===== src/rtl/g_macro_pkg.sv =====
// Shared types and sizes for the g_4sipo serial-to-parallel converter.
// G_4SIPO_PARITY_EN adds a fifth, odd-parity bit to every frame.
package g_macro_pkg;

    localparam int WORD_W = 4;
`ifdef G_4SIPO_PARITY_EN
    localparam int N_BITS = 5;
`else
    localparam int N_BITS = 4;
`endif
    localparam int CNT_W = 3;

    typedef enum logic {
        IDLE  = 1'b0,
        SHIFT = 1'b1
    } state_t;

    // Indices at or beyond WORD_W (the parity slot) leave the word untouched.
    function automatic logic [WORD_W-1:0] place_bit(
        input logic [WORD_W-1:0] word,
        input logic [CNT_W-1:0]  idx,
        input logic              b,
        input logic              msb_first
    );
        logic [WORD_W-1:0] r;
        int                target;
        r      = word;
        target = msb_first ? (WORD_W - 1 - int'(idx)) : int'(idx);
        for (int i = 0; i < WORD_W; i++) begin
            if (i == target) r[i] = b;
        end
        return r;
    endfunction

endpackage


===== src/rtl/g_4nor.sv =====
// 4-input NOR: high only when every input bit is zero.
module g_4nor (
    input  logic [3:0] a,
    output logic       zn
);

    assign zn = ~|a;

endmodule


===== src/rtl/g_4sipo.sv =====
// Framed 4-bit serial-in/parallel-out register with zero detect.
// Define G_4SIPO_PARITY_EN to take an odd-parity fifth bit and drive PERR.
//
// state | meaning
// IDLE  | no frame in progress, waiting for SYNC
// SHIFT | collecting bits of a frame, CNT = next bit index
module g_4sipo
    import g_macro_pkg::*;
#(
    parameter bit MSB_FIRST = 1'b1
) (
    input  logic              CLK,
    input  logic              RST,
    input  logic              CE,
    input  logic              SYNC,
    input  logic              SI,
    output logic [WORD_W-1:0] Q,
    output logic              VALID,
    output logic              ZN,
    output logic              PERR
);

    state_t            state;
    logic [CNT_W-1:0]  cnt;
    logic [WORD_W-1:0] sr;
    logic [WORD_W-1:0] sr_load;
    logic              zn_load;
    logic              last;
    logic              restart;

    // SYNC on the final bit still completes the frame rather than restarting it.
    assign last    = (state == SHIFT) && (cnt == CNT_W'(N_BITS - 1));
    assign restart = SYNC && !last;
    assign sr_load = place_bit(restart ? '0 : sr, restart ? '0 : cnt, SI, MSB_FIRST);

    g_4nor u_nor (
        .a  (sr_load),
        .zn (zn_load)
    );

    always_ff @(posedge CLK) begin
        if (RST) begin
            state <= IDLE;
            cnt   <= '0;
            sr    <= '0;
            Q     <= '0;
            VALID <= 1'b0;
            ZN    <= 1'b1;
        end else begin
            VALID <= 1'b0;
            if (CE) begin
                case (state)
                    IDLE: begin
                        if (SYNC) begin
                            sr    <= sr_load;
                            cnt   <= CNT_W'(1);
                            state <= SHIFT;
                        end
                    end
                    SHIFT: begin
                        if (last) begin
                            Q     <= sr_load;
                            ZN    <= zn_load;
                            VALID <= 1'b1;
                            sr    <= '0;
                            cnt   <= '0;
                            state <= IDLE;
                        end else begin
                            sr  <= sr_load;
                            cnt <= restart ? CNT_W'(1) : cnt + CNT_W'(1);
                        end
                    end
                    default: state <= IDLE;
                endcase
            end
        end
    end

`ifdef G_4SIPO_PARITY_EN
    logic par;

    // Running XOR of the frame; odd parity means the full 5-bit XOR must be 1.
    always_ff @(posedge CLK) begin
        if (RST) begin
            par  <= 1'b0;
            PERR <= 1'b0;
        end else begin
            PERR <= 1'b0;
            if (CE) begin
                if (last) begin
                    PERR <= ~(par ^ SI);
                    par  <= 1'b0;
                end else if (state == SHIFT || SYNC) begin
                    par <= restart ? SI : (par ^ SI);
                end
            end
        end
    end
`else
    assign PERR = 1'b0;
`endif

endmodule

===== config.mk =====
export PLATFORM = ihp-sg13g2
export DESIGN_NAME = g_4sipo
export DESIGN_NICKNAME = d
export VERILOG_FILES = /design/src/rtl/g_macro_pkg.sv /design/src/rtl/g_4nor.sv /design/src/rtl/g_4sipo.sv
export SDC_FILE = /design/constraint.sdc
export NUM_CORES = 1
export LEC_CHECK = 0
export BUFFER_PORTS_ARGS = -buffer_cell sg13g2_buf_4
export CORE_AREA = 20 20 83 86
export CTS_BUF_LIST = sg13g2_buf_8 sg13g2_buf_16
export DETAILED_ROUTE_END_ITERATION = 8
export DIE_AREA = 0 0 103 106
export MAX_ROUTING_LAYER = Metal4
export PLACE_DENSITY_LB_ADDON = 0.1
export SLEW_MARGIN = 30
export SYNTH_ARGS = -nofsm -noshare
export SYNTH_HDL_FRONTEND = slang
export SYNTH_HIERARCHICAL = 1
export SYNTH_SLANG_ARGS = --single-unit

===== constraint.sdc =====
create_clock -name CLK -period 1.35 [get_ports CLK]
set_clock_uncertainty 0.2 [all_clocks]
set_input_delay 0.27 -clock CLK [delete_from_list [all_inputs] [get_ports CLK]]
set_output_delay 0.27 -clock CLK [all_outputs]
set_load 0.01 [all_outputs]

# ---- Word level (Yosys, flattened, before mapping)
# Cells that the tools add are included.
dict set report totals {
  inputBits 5
  ff_bits 14
  word_cells 41
  output_inout_bits 7
}
dict set report classes {
  bitwise_logic 2
  n_eq_ne 5
  muxes 17
  addsub 2
  reduce_logical 9
}
# operator n
set op_table {}
lappend op_table {{logical NOT 32 bit} 1}
lappend op_table {{2-to-1 mux 3 bit} 4}
lappend op_table {{2-to-1 mux 4 bit} 3}
lappend op_table {{== test 3 x 4 -> 1 bit (first input constant)} 2}
lappend op_table {{case mux 4 bit (2 select lines)} 1}
lappend op_table {{2-to-1 mux 1 bit} 7}
lappend op_table {{case mux 3 bit (2 select lines)} 1}
lappend op_table {{== test 2 x 4 -> 1 bit (first input constant)} 1}
lappend op_table {{OR reduction 4 bit} 1}
lappend op_table {{subtractor 2 x 3 -> 4 bit (first input constant)} 1}
lappend op_table {{adder 3 x 1 -> 3 bit (second input constant)} 1}
lappend op_table {{== test 3 x 2 -> 1 bit (second input constant)} 1}
lappend op_table {{AND reduction 3 bit} 1}
lappend op_table {{OR reduction 3 bit} 1}
lappend op_table {{logical AND 1 bit} 2}
lappend op_table {{logical NOT 1 bit} 2}
lappend op_table {{!= test 2 bit (second input constant)} 1}
lappend op_table {{NOT 1 bit} 2}
lappend op_table {{case mux 1 bit (2 select lines)} 1}
lappend op_table {{AND reduction 2 bit} 1}

# ---- Depth between registers and ports, before layout
# Gate-level depths: netlist of run 1.
dict set report logic_depth {
  depth_word 10
  mapped_depth 8
  depth_no_buf 7
}

# ---- Modules after synthesis
# Netlist of run 1, hierarchy kept.
# module seq_area_each_um2 instances cells_per_inst area_each_um2
set by_module_without_submodules {}
lappend by_module_without_submodules {g_4sipo 685.8 1 91 1451.5}
lappend by_module_without_submodules {g_4nor 0.0 1 1 21.8}

# ---- Least setup slack after synthesis of run 1
# Ideal clock, no wire load.
dict set report synth_timing {
  kind {reg2reg}
  start {reg cnt[0]}
  end {reg ZN}
  n_path_buf 1
  path_slack_ps 123
  stages_incl_launch_ff 8
  t_arrival_ps 908
  setup_ps 119
  synth_period_minus_slack_ps 1227
  t_required_ps 1031
  cell_sequence {dfrbpq_1 and2_1 buf_2 a22oi_1 mux2_1 nor4_2 nand2_1 nand3_1}
}
dict set report synth_via {
  elab_chain_cells 10
  elab_cells_between_ends 18
  classes_between {add/sub: 1; eq/ne: 4; mux: 6; reduce/logical: 7}
}
# item line
set synth_lines {}
lappend synth_lines {{from (decl)} g_4sipo.sv:24} ;# logic [CNT_W-1:0] cnt;
lappend synth_lines {{from (signal assigned)} g_4sipo.sv:70} ;# cnt <= restart ? CNT_W'(1) : cnt + CNT_W'(1);
lappend synth_lines {{== test 3 x 2 -> 1 bit} g_4sipo.sv:32} ;# assign last = (state == SHIFT) && (cnt == CNT_W'(N_BITS - 1));
lappend synth_lines {{logical AND 1 bit} g_4sipo.sv:32}
lappend synth_lines {{logical NOT 1 bit} g_4sipo.sv:33} ;# assign restart = SYNC && !last;
lappend synth_lines {{logical AND 1 bit} g_4sipo.sv:33}
lappend synth_lines {{2-to-1 mux 3 bit} g_4sipo.sv:34} ;# assign sr_load = place_bit(restart ? '0 : sr, restart ? '0 : cnt, SI, MSB_FIRST);
lappend synth_lines {{subtractor 2 x 3 -> 4 bit} g_macro_pkg.sv:28} ;# target = msb_first ? (WORD_W - 1 - int'(idx)) : int'(idx);
lappend synth_lines {{== test 3 x 4 -> 1 bit} g_macro_pkg.sv:30} ;# if (i == target) r[i] = b;
lappend synth_lines {{2-to-1 mux 1 bit (*)} g_macro_pkg.sv:30}
lappend synth_lines {{via sr_load[3]} g_4sipo.sv:26} ;# logic [WORD_W-1:0] sr_load;
lappend synth_lines {{OR reduction 4 bit (*)} g_4nor.sv:7} ;# assign zn = ~|a;
lappend synth_lines {{logical NOT 1 bit (*)} g_4nor.sv:7}
lappend synth_lines {{via zn_load} g_4sipo.sv:27} ;# logic zn_load;
lappend synth_lines {{to (signal assigned)} g_4sipo.sv:63} ;# ZN <= zn_load;
lappend synth_lines {{to (decl)} g_4sipo.sv:19} ;# output logic ZN,
# The timed path passes the listed nets; every way through them passes the cells marked *.
# A chain may end at the register's enable or synchronous reset.

# ---- Worst setup path in the final report of run 1
dict set report layout_timing {
  start {reg cnt[1]}
  end {reg ZN}
}
# Same word-level chain as after synthesis.

==> results.json, run 1 <==
{
  "status": "complete, no violations",
  "hold_path.class": "in -> reg",
  "dieArea_mm2": 0.01092,
  "drtAntennaViolNets": 0,
  "p_switching_mw": 0.1373,
  "netlist.area_leader.share_pct": 46.55,
  "rrSetupSlack_ps": 110,
  "p_per_area_mw_per_mm2": 491.2,
  "wl_metal2_um": 1429,
  "grtUsageTotal_pct": 5.522,
  "rows": 16,
  "cp-start-kind": "flip-flop",
  "wl_um": 2790,
  "syn-cell-area_mm2": 0.001473,
  "clkTransAtPathRegs_ps": 30,
  "min_period_ps": 1238,
  "leakage_nw": 130.3,
  "grt_pass1_wl_um": 4586,
  "clk_path_buf_depth": 2,
  "via_count": 761,
  "fin_crit_sh_pct": 91.71,
  "final_util_pct": 48.08,
  "rsz0062_at_grt": "false",
  "p_comb_share_pct": 6.9,
  "firstDrtPassIters": 4,
  "setup_violations": 0,
  "grt_max_degree": 9,
  "numPortBuffers": 10,
  "yosys.cell_types.count": 28,
  "tns_ps": 0,
  "relSlewSlack_pct": 92.01,
  "yosys-top-cells-area": "dfrbpq_1, a21oi_1, o21ai_1",
  "hpwl_um": 2155,
  "h-tree-depth": 1,
  "rr_worst_depth": 6,
  "holdBufCountCts": 0,
  "r2r_end": "ZN",
  "vdd_ir_drop_max_mv": 2.686,
  "power_frac_seq_pct": 63.9,
  "critical_path_required_ps": 1160,
  "syn_inst": 92,
  "root_buffer": "buf_8",
  "min_delay_path_depth": 2,
  "syn2layout_area_growth_pct": 23.15,
  "r2r-start": "cnt[1]",
  "cts_sinks": 14,
  "chipHeight_um": 106,
  "fmax_mhz": 807.7,
  "yosys.area.top_type": "dfrbpq_1",
  "wl_metal4_um": 172,
  "drive_gt1_share_pct": 21.60,
  "diodes": 0,
  "crit_fanout": 8,
  "max-cap-violations": 0,
  "ioPinCount": 12,
  "whs_ps": 81.63,
  "holdPathEnd": "Q[3]",
  "initial_utilization_pct": 39.04,
  "hold_violations": 0,
  "nWellTaps": 0,
  "sw_frac_of_total_pct": 15.41,
  "grt_pass1_vias": 769,
  "p_int_mw": 0.7537,
  "hp-start": "RST",
  "via_per_inst": 6.088,
  "drc": 0,
  "ys_seq_area_share_pct": 46.55,
  "syn_avg_cell_area_um2": 16.01,
  "clock_latency_ps": 130,
  "ys.flop_type": "dfrbpq_1",
  "worstPathArrival_ps": 1050,
  "crit_start": "cnt[1]",
  "drt_first_iter_violations": 58,
  "place_inst": 121,
  "drv_fanout": 0,
  "synth-seq-cells": 14,
  "grt.overflow.total": 0,
  "end_kind": "flip-flop",
  "cts_tree": "built",
  "crit_type": "reg -> reg",
  "cts_buffers": 3,
  "post_drt_wl_per_cell_um": 22.32,
  "drv_slew": 0,
  "core_mm2": 0.003774,
  "yosys_warnings": 4,
  "clkPwrFrac_pct": 29.2,
  "fin_cells": 125,
  "antenna_found_initial": 0,
  "tightest_slew_ps": 200.3,
  "fin_nets": 132,
  "n_fill_cell": 229,
  "gp_congestion": 0.5833,
  "wl_metal3_um": 1188,
  "die_w_um": 103
}
==> flip-flops by register name (all words and copies together) (netlist names) <==
name / cells
VALID: 1
ZN: 1
Q: 4
cnt: 3
state: 1
sr: 4
==> cell usage after synthesis (2+ instances only) <==
| cell | number |
|---|---|
| nand3_1 | 6 |
| nand3b_1 | 3 |
| nor2_1 | 5 |
| and2_1 | 2 |
| inv_1 | 10 |
| nor2b_1 | 2 |
| o21ai_1 | 7 |
| mux2_1 | 2 |
| a21oi_2 | 2 |
| a221oi_1 | 4 |
| nor3_1 | 2 |
| nand2_1 | 6 |
| buf_8 | 2 |
| dfrbpq_1 | 14 |
| and3_1 | 3 |
| a21oi_1 | 10 |
==> power groups by stage <==
stage	Clock, mW	Combinational (mW)	Sequential (mW)
after floorplan	0	0.0387	0.574
after global placement	0	0.0568	0.573
after detailed placement	0	0.0574	0.574
after CTS	0.270	0.0585	0.568
after global routing	0.286	0.0682	0.569
final	0.260	0.0614	0.569
==> per-stage QoR <==
stage / setup WS (ps) / area (µm²) / power [mW]
2_1_floorplan: 122.6 / 1568 / 0.6122
3_3_place_gp: 72.68 / 1715 / 0.6301
3_5_place_dp: 37.11 / 1715 / 0.6309
4_1_cts: 17.22 / 1785 / 0.8962
5_1_grt: 6.132 / 1814 / 0.9239
6_report: 111.9 / 1814 / 0.8911
==> area by class of cell <==
cell class	instances	area (µm²)	area share (%)
inverters	10	56.25	3.100
clock buffers	3	70.76	3.900
multi-input cells	61	651.4	35.90
tie cells	15	108.9	6.000
flip-flops and latches	14	691.3	38.10
repair buffers	22	235.9	13.00
==> worst max path at each step <==
stage                     to  cells after the start
after floorplan           ZN                      7
after global placement    ZN                      7
after detailed placement  ZN                      7
after CTS                 ZN                      6
after global routing      ZN                      7
final                     ZN                      6
==> critical path, cell delays in order (launching register included) <==
cell and delay (ps):
dfrbpq_2 220, or3_1 170, a22oi_1 110, mux2_1 200, nor4_2 100, nand2_1 70, nand3_1 50
==> logic make-up (layout without fill, tap and decap cells) <==
logic type,after synthesis,count (layout),synth area share (%)
AO/OA/AOI/OAI,25,25,17.98
AND/OR/NAND/NOR,34,34,23.03
other,2,15,0.9852
buffers and inverters,15,35,8.990
flip-flops,14,14,46.55
multiplexers,2,2,2.463
==> cells in the final DEF, fill, tap and decap left out, types with 2 or more instances in the layout <==
master / Yosys / routed
dfrbpq_1: 14 / 11
buf_2: 1 / 2
inv_1: 10 / 9
a21oi_1: 10 / 9
and3_1: 3 / 3
nor2b_2: 1 / 2
tiehi: 1 / 14
o21ai_1: 7 / 7
nand3_1: 6 / 6
nor3_1: 2 / 2
dfrbpq_2: 0 / 3
buf_8: 2 / 3
nand2_1: 6 / 6
a21oi_2: 2 / 3
nand3b_1: 3 / 3
buf_4: 1 / 10
nor2_1: 5 / 5
buf_1: 1 / 10
mux2_1: 2 / 2
a221oi_1: 4 / 4
==> timing repair <==
item,in CTS,in global routing
setup buffers,0,1
endpoints found under the setup margin,0,1
gates resized for setup,0,9
==> routing by layer <==
| metal | global-route usage, % | share of wire (%) | vias to the layer above |
|---|---|---|---|
| Metal1 | - | - | 380 |
| Metal2 | 10.34 | 51 | 343 |
| Metal3 | 5.892 | 43 | 38 |
| Metal4 | 0.1839 | 6.2 | 0 |
| Metal5 | - | 0 | - |
Power figures use the tool's default switching activity.
==> inputs of run 2 (changes only) <==
--- a/config.mk
+++ b/config.mk
@@ -12,6 +12,7 @@
 export DIE_AREA = 0 0 103 106
 export MAX_ROUTING_LAYER = Metal4
 export PLACE_DENSITY_LB_ADDON = 0.1
+export REMOVE_ABC_BUFFERS = 1
 export SLEW_MARGIN = 30
 export SYNTH_ARGS = -nofsm -noshare
 export SYNTH_HDL_FRONTEND = slang
==> run 2 against run 1 <==
Global-route usage fell by 0.11 points. Clock-buffer cell count did not move. Non-clock buffer count fell by 4. Final cell count fell by 3.2%. Wire length fell by 3.5%. Core utilization fell by 1.0 points. Combinational power fell by 12%. Final area fell by 2.1%.
==> results.json, run 2 (synthesis results as in run 1) <==
{
  "setup_violations": 0,
  "cts_buffers": 3,
  "final_common_cell": "tiehi",
  "dieArea_mm2": 0.01092,
  "fin_crit_sh_pct": 94.51,
  "cts_tree": "built",
  "die_w_um": 103,
  "initial_utilization_pct": 39.04,
  "gp_congestion": 0.5802,
  "critical_path.cell_chain": "or3_1 > a22oi_1 > mux2_1 > nor4_2 > nand2_1 > nand3_1",
  "p_per_area_mw_per_mm2": 499.8,
  "drv_slew": 0,
  "grt_pass1_wl_um": 4543,
  "min_period_ps": 1276,
  "vdd_ir_drop_max_mv": 4.014,
  "clock_latency_ps": 130,
  "critical_path_required_ps": 1160,
  "numPortBuffers": 10,
  "grtUsageTotal_pct": 5.414,
  "post_drt_wl_per_cell_um": 22.26,
  "chipHeight_um": 106,
  "status": "complete, no violations",
  "drc": 0,
  "crit_fanout": 7,
  "antenna_found_initial": 0,
  "grt_max_degree": 9,
  "max-cap-violations": 0,
  "cts_setup_buffers": 0,
  "rows": 16,
  "hold_path.class": "in -> reg",
  "leakage_nw": 130.3,
  "via_count": 704,
  "clk_path_buf_depth": 2,
  "hpwl_um": 2075,
  "relSlewSlack_pct": 84.47,
  "hold_violations": 0,
  "root_buffer": "buf_8",
  "nWellTaps": 0,
  "core_mm2": 0.003774,
  "rsz0062_at_grt": "false",
  "via_per_inst": 5.818,
  "firstDrtPassIters": 3,
  "crit_type": "reg -> reg",
  "min_delay_path_depth": 2,
  "wl_um": 2693,
  "h-tree-depth": 1,
  "fmax_mhz": 783.8,
  "diodes": 0,
  "fin_nets": 128,
  "fin_cells": 121,
  "tightest_slew_ps": 389.4,
  "reg_top3": "Q (4), sr (4), cnt (3)",
  "drv_fanout": 0,
  "drive_gt1_share_pct": 19.01,
  "cts_sinks": 14,
  "mostFrequentLayoutCells": "tiehi, dfrbpq_1, inv_1, buf_4, a21oi_1",
  "grt.overflow.total": 0,
  "worstPathArrival_ps": 1080,
  "ioPinCount": 12,
  "tns_ps": 0,
  "drt_first_iter_violations": 78,
  "end_kind": "flip-flop",
  "drtAntennaViolNets": 0,
  "grt_pass1_vias": 763,
  "place_inst": 118,
  "slowest_stage": "dfrbpq_2",
  "cpPeakStageDelay_ps": 210,
  "cp-start-kind": "flip-flop",
  "clkTransAtPathRegs_ps": 30,
  "rr_worst_depth": 6,
  "syn2layout_area_growth_pct": 20.57
}
## run 2: changes by cell type in the layout (fill, tap and decap cells not counted), sizes merged
cell / previous run / this run
buf: 25 / 21
## run 2: layer usage
layer	GRT usage, %	wire length, µm	vias to the layer above
Metal5	-	0	-
Metal1	-	-	375
Metal3	5.168	1114	12
Metal4	0.09195	58	0
Metal2	11.08	1520	317
## run 2: stage by stage
step	cell area (µm²)	power [mW]	setup WS (ps)	hold slack [ps]	utilization (%)
2_1_floorplan	1490	0.6044	143.0	66.49	-
3_3_place_gp	1693	0.6280	41.63	80.94	44.86
3_5_place_dp	1693	0.6280	14.61	89.89	44.86
4_1_cts	1764	0.8929	53.06	68.77	46.73
5_1_grt	1776	0.9191	4.139	67.48	47.07
6_report	1776	0.8877	74.18	70.99	47.07
## run 2: critical path, delay by kind of cell, from the launching register on
kind	cells	cell delay, ps
muxes	1	200
DFF	1	210
and+or+nand+nor	4	420
AOI/OAI and AO/OA	1	140
## run 2: cell type report
cell class / count / area, µm²
fill: 245 / 1998
sequential: 14 / 693.1
multi-input combinational: 61 / 645.9
timing repair buffer: 18 / 203.2
tie: 15 / 108.9
clock buffer: 3 / 70.76
inverter: 10 / 54.43
## run 2: final timing paths
check               from  endpoint  slack, ps
hold / removal       RST     sr[0]         70
hold reg to reg    sr[2]     sr[2]        100
setup / recovery  cnt[0]        ZN         70
setup reg to reg  cnt[0]        ZN         70
## run 2: power by group
part	switching, mW	internal (mW)	total [mW]
clock network	0.0975	0.164	0.262
logic	0.0330	0.0208	0.0538
registers	0.00564	0.567	0.572
## run 2: what timing repair did
action	in CTS	in global routing
endpoints found under the hold margin	0	0
resized for setup	0	5
hold buffers	0	0
setup endpoints to repair	0	2
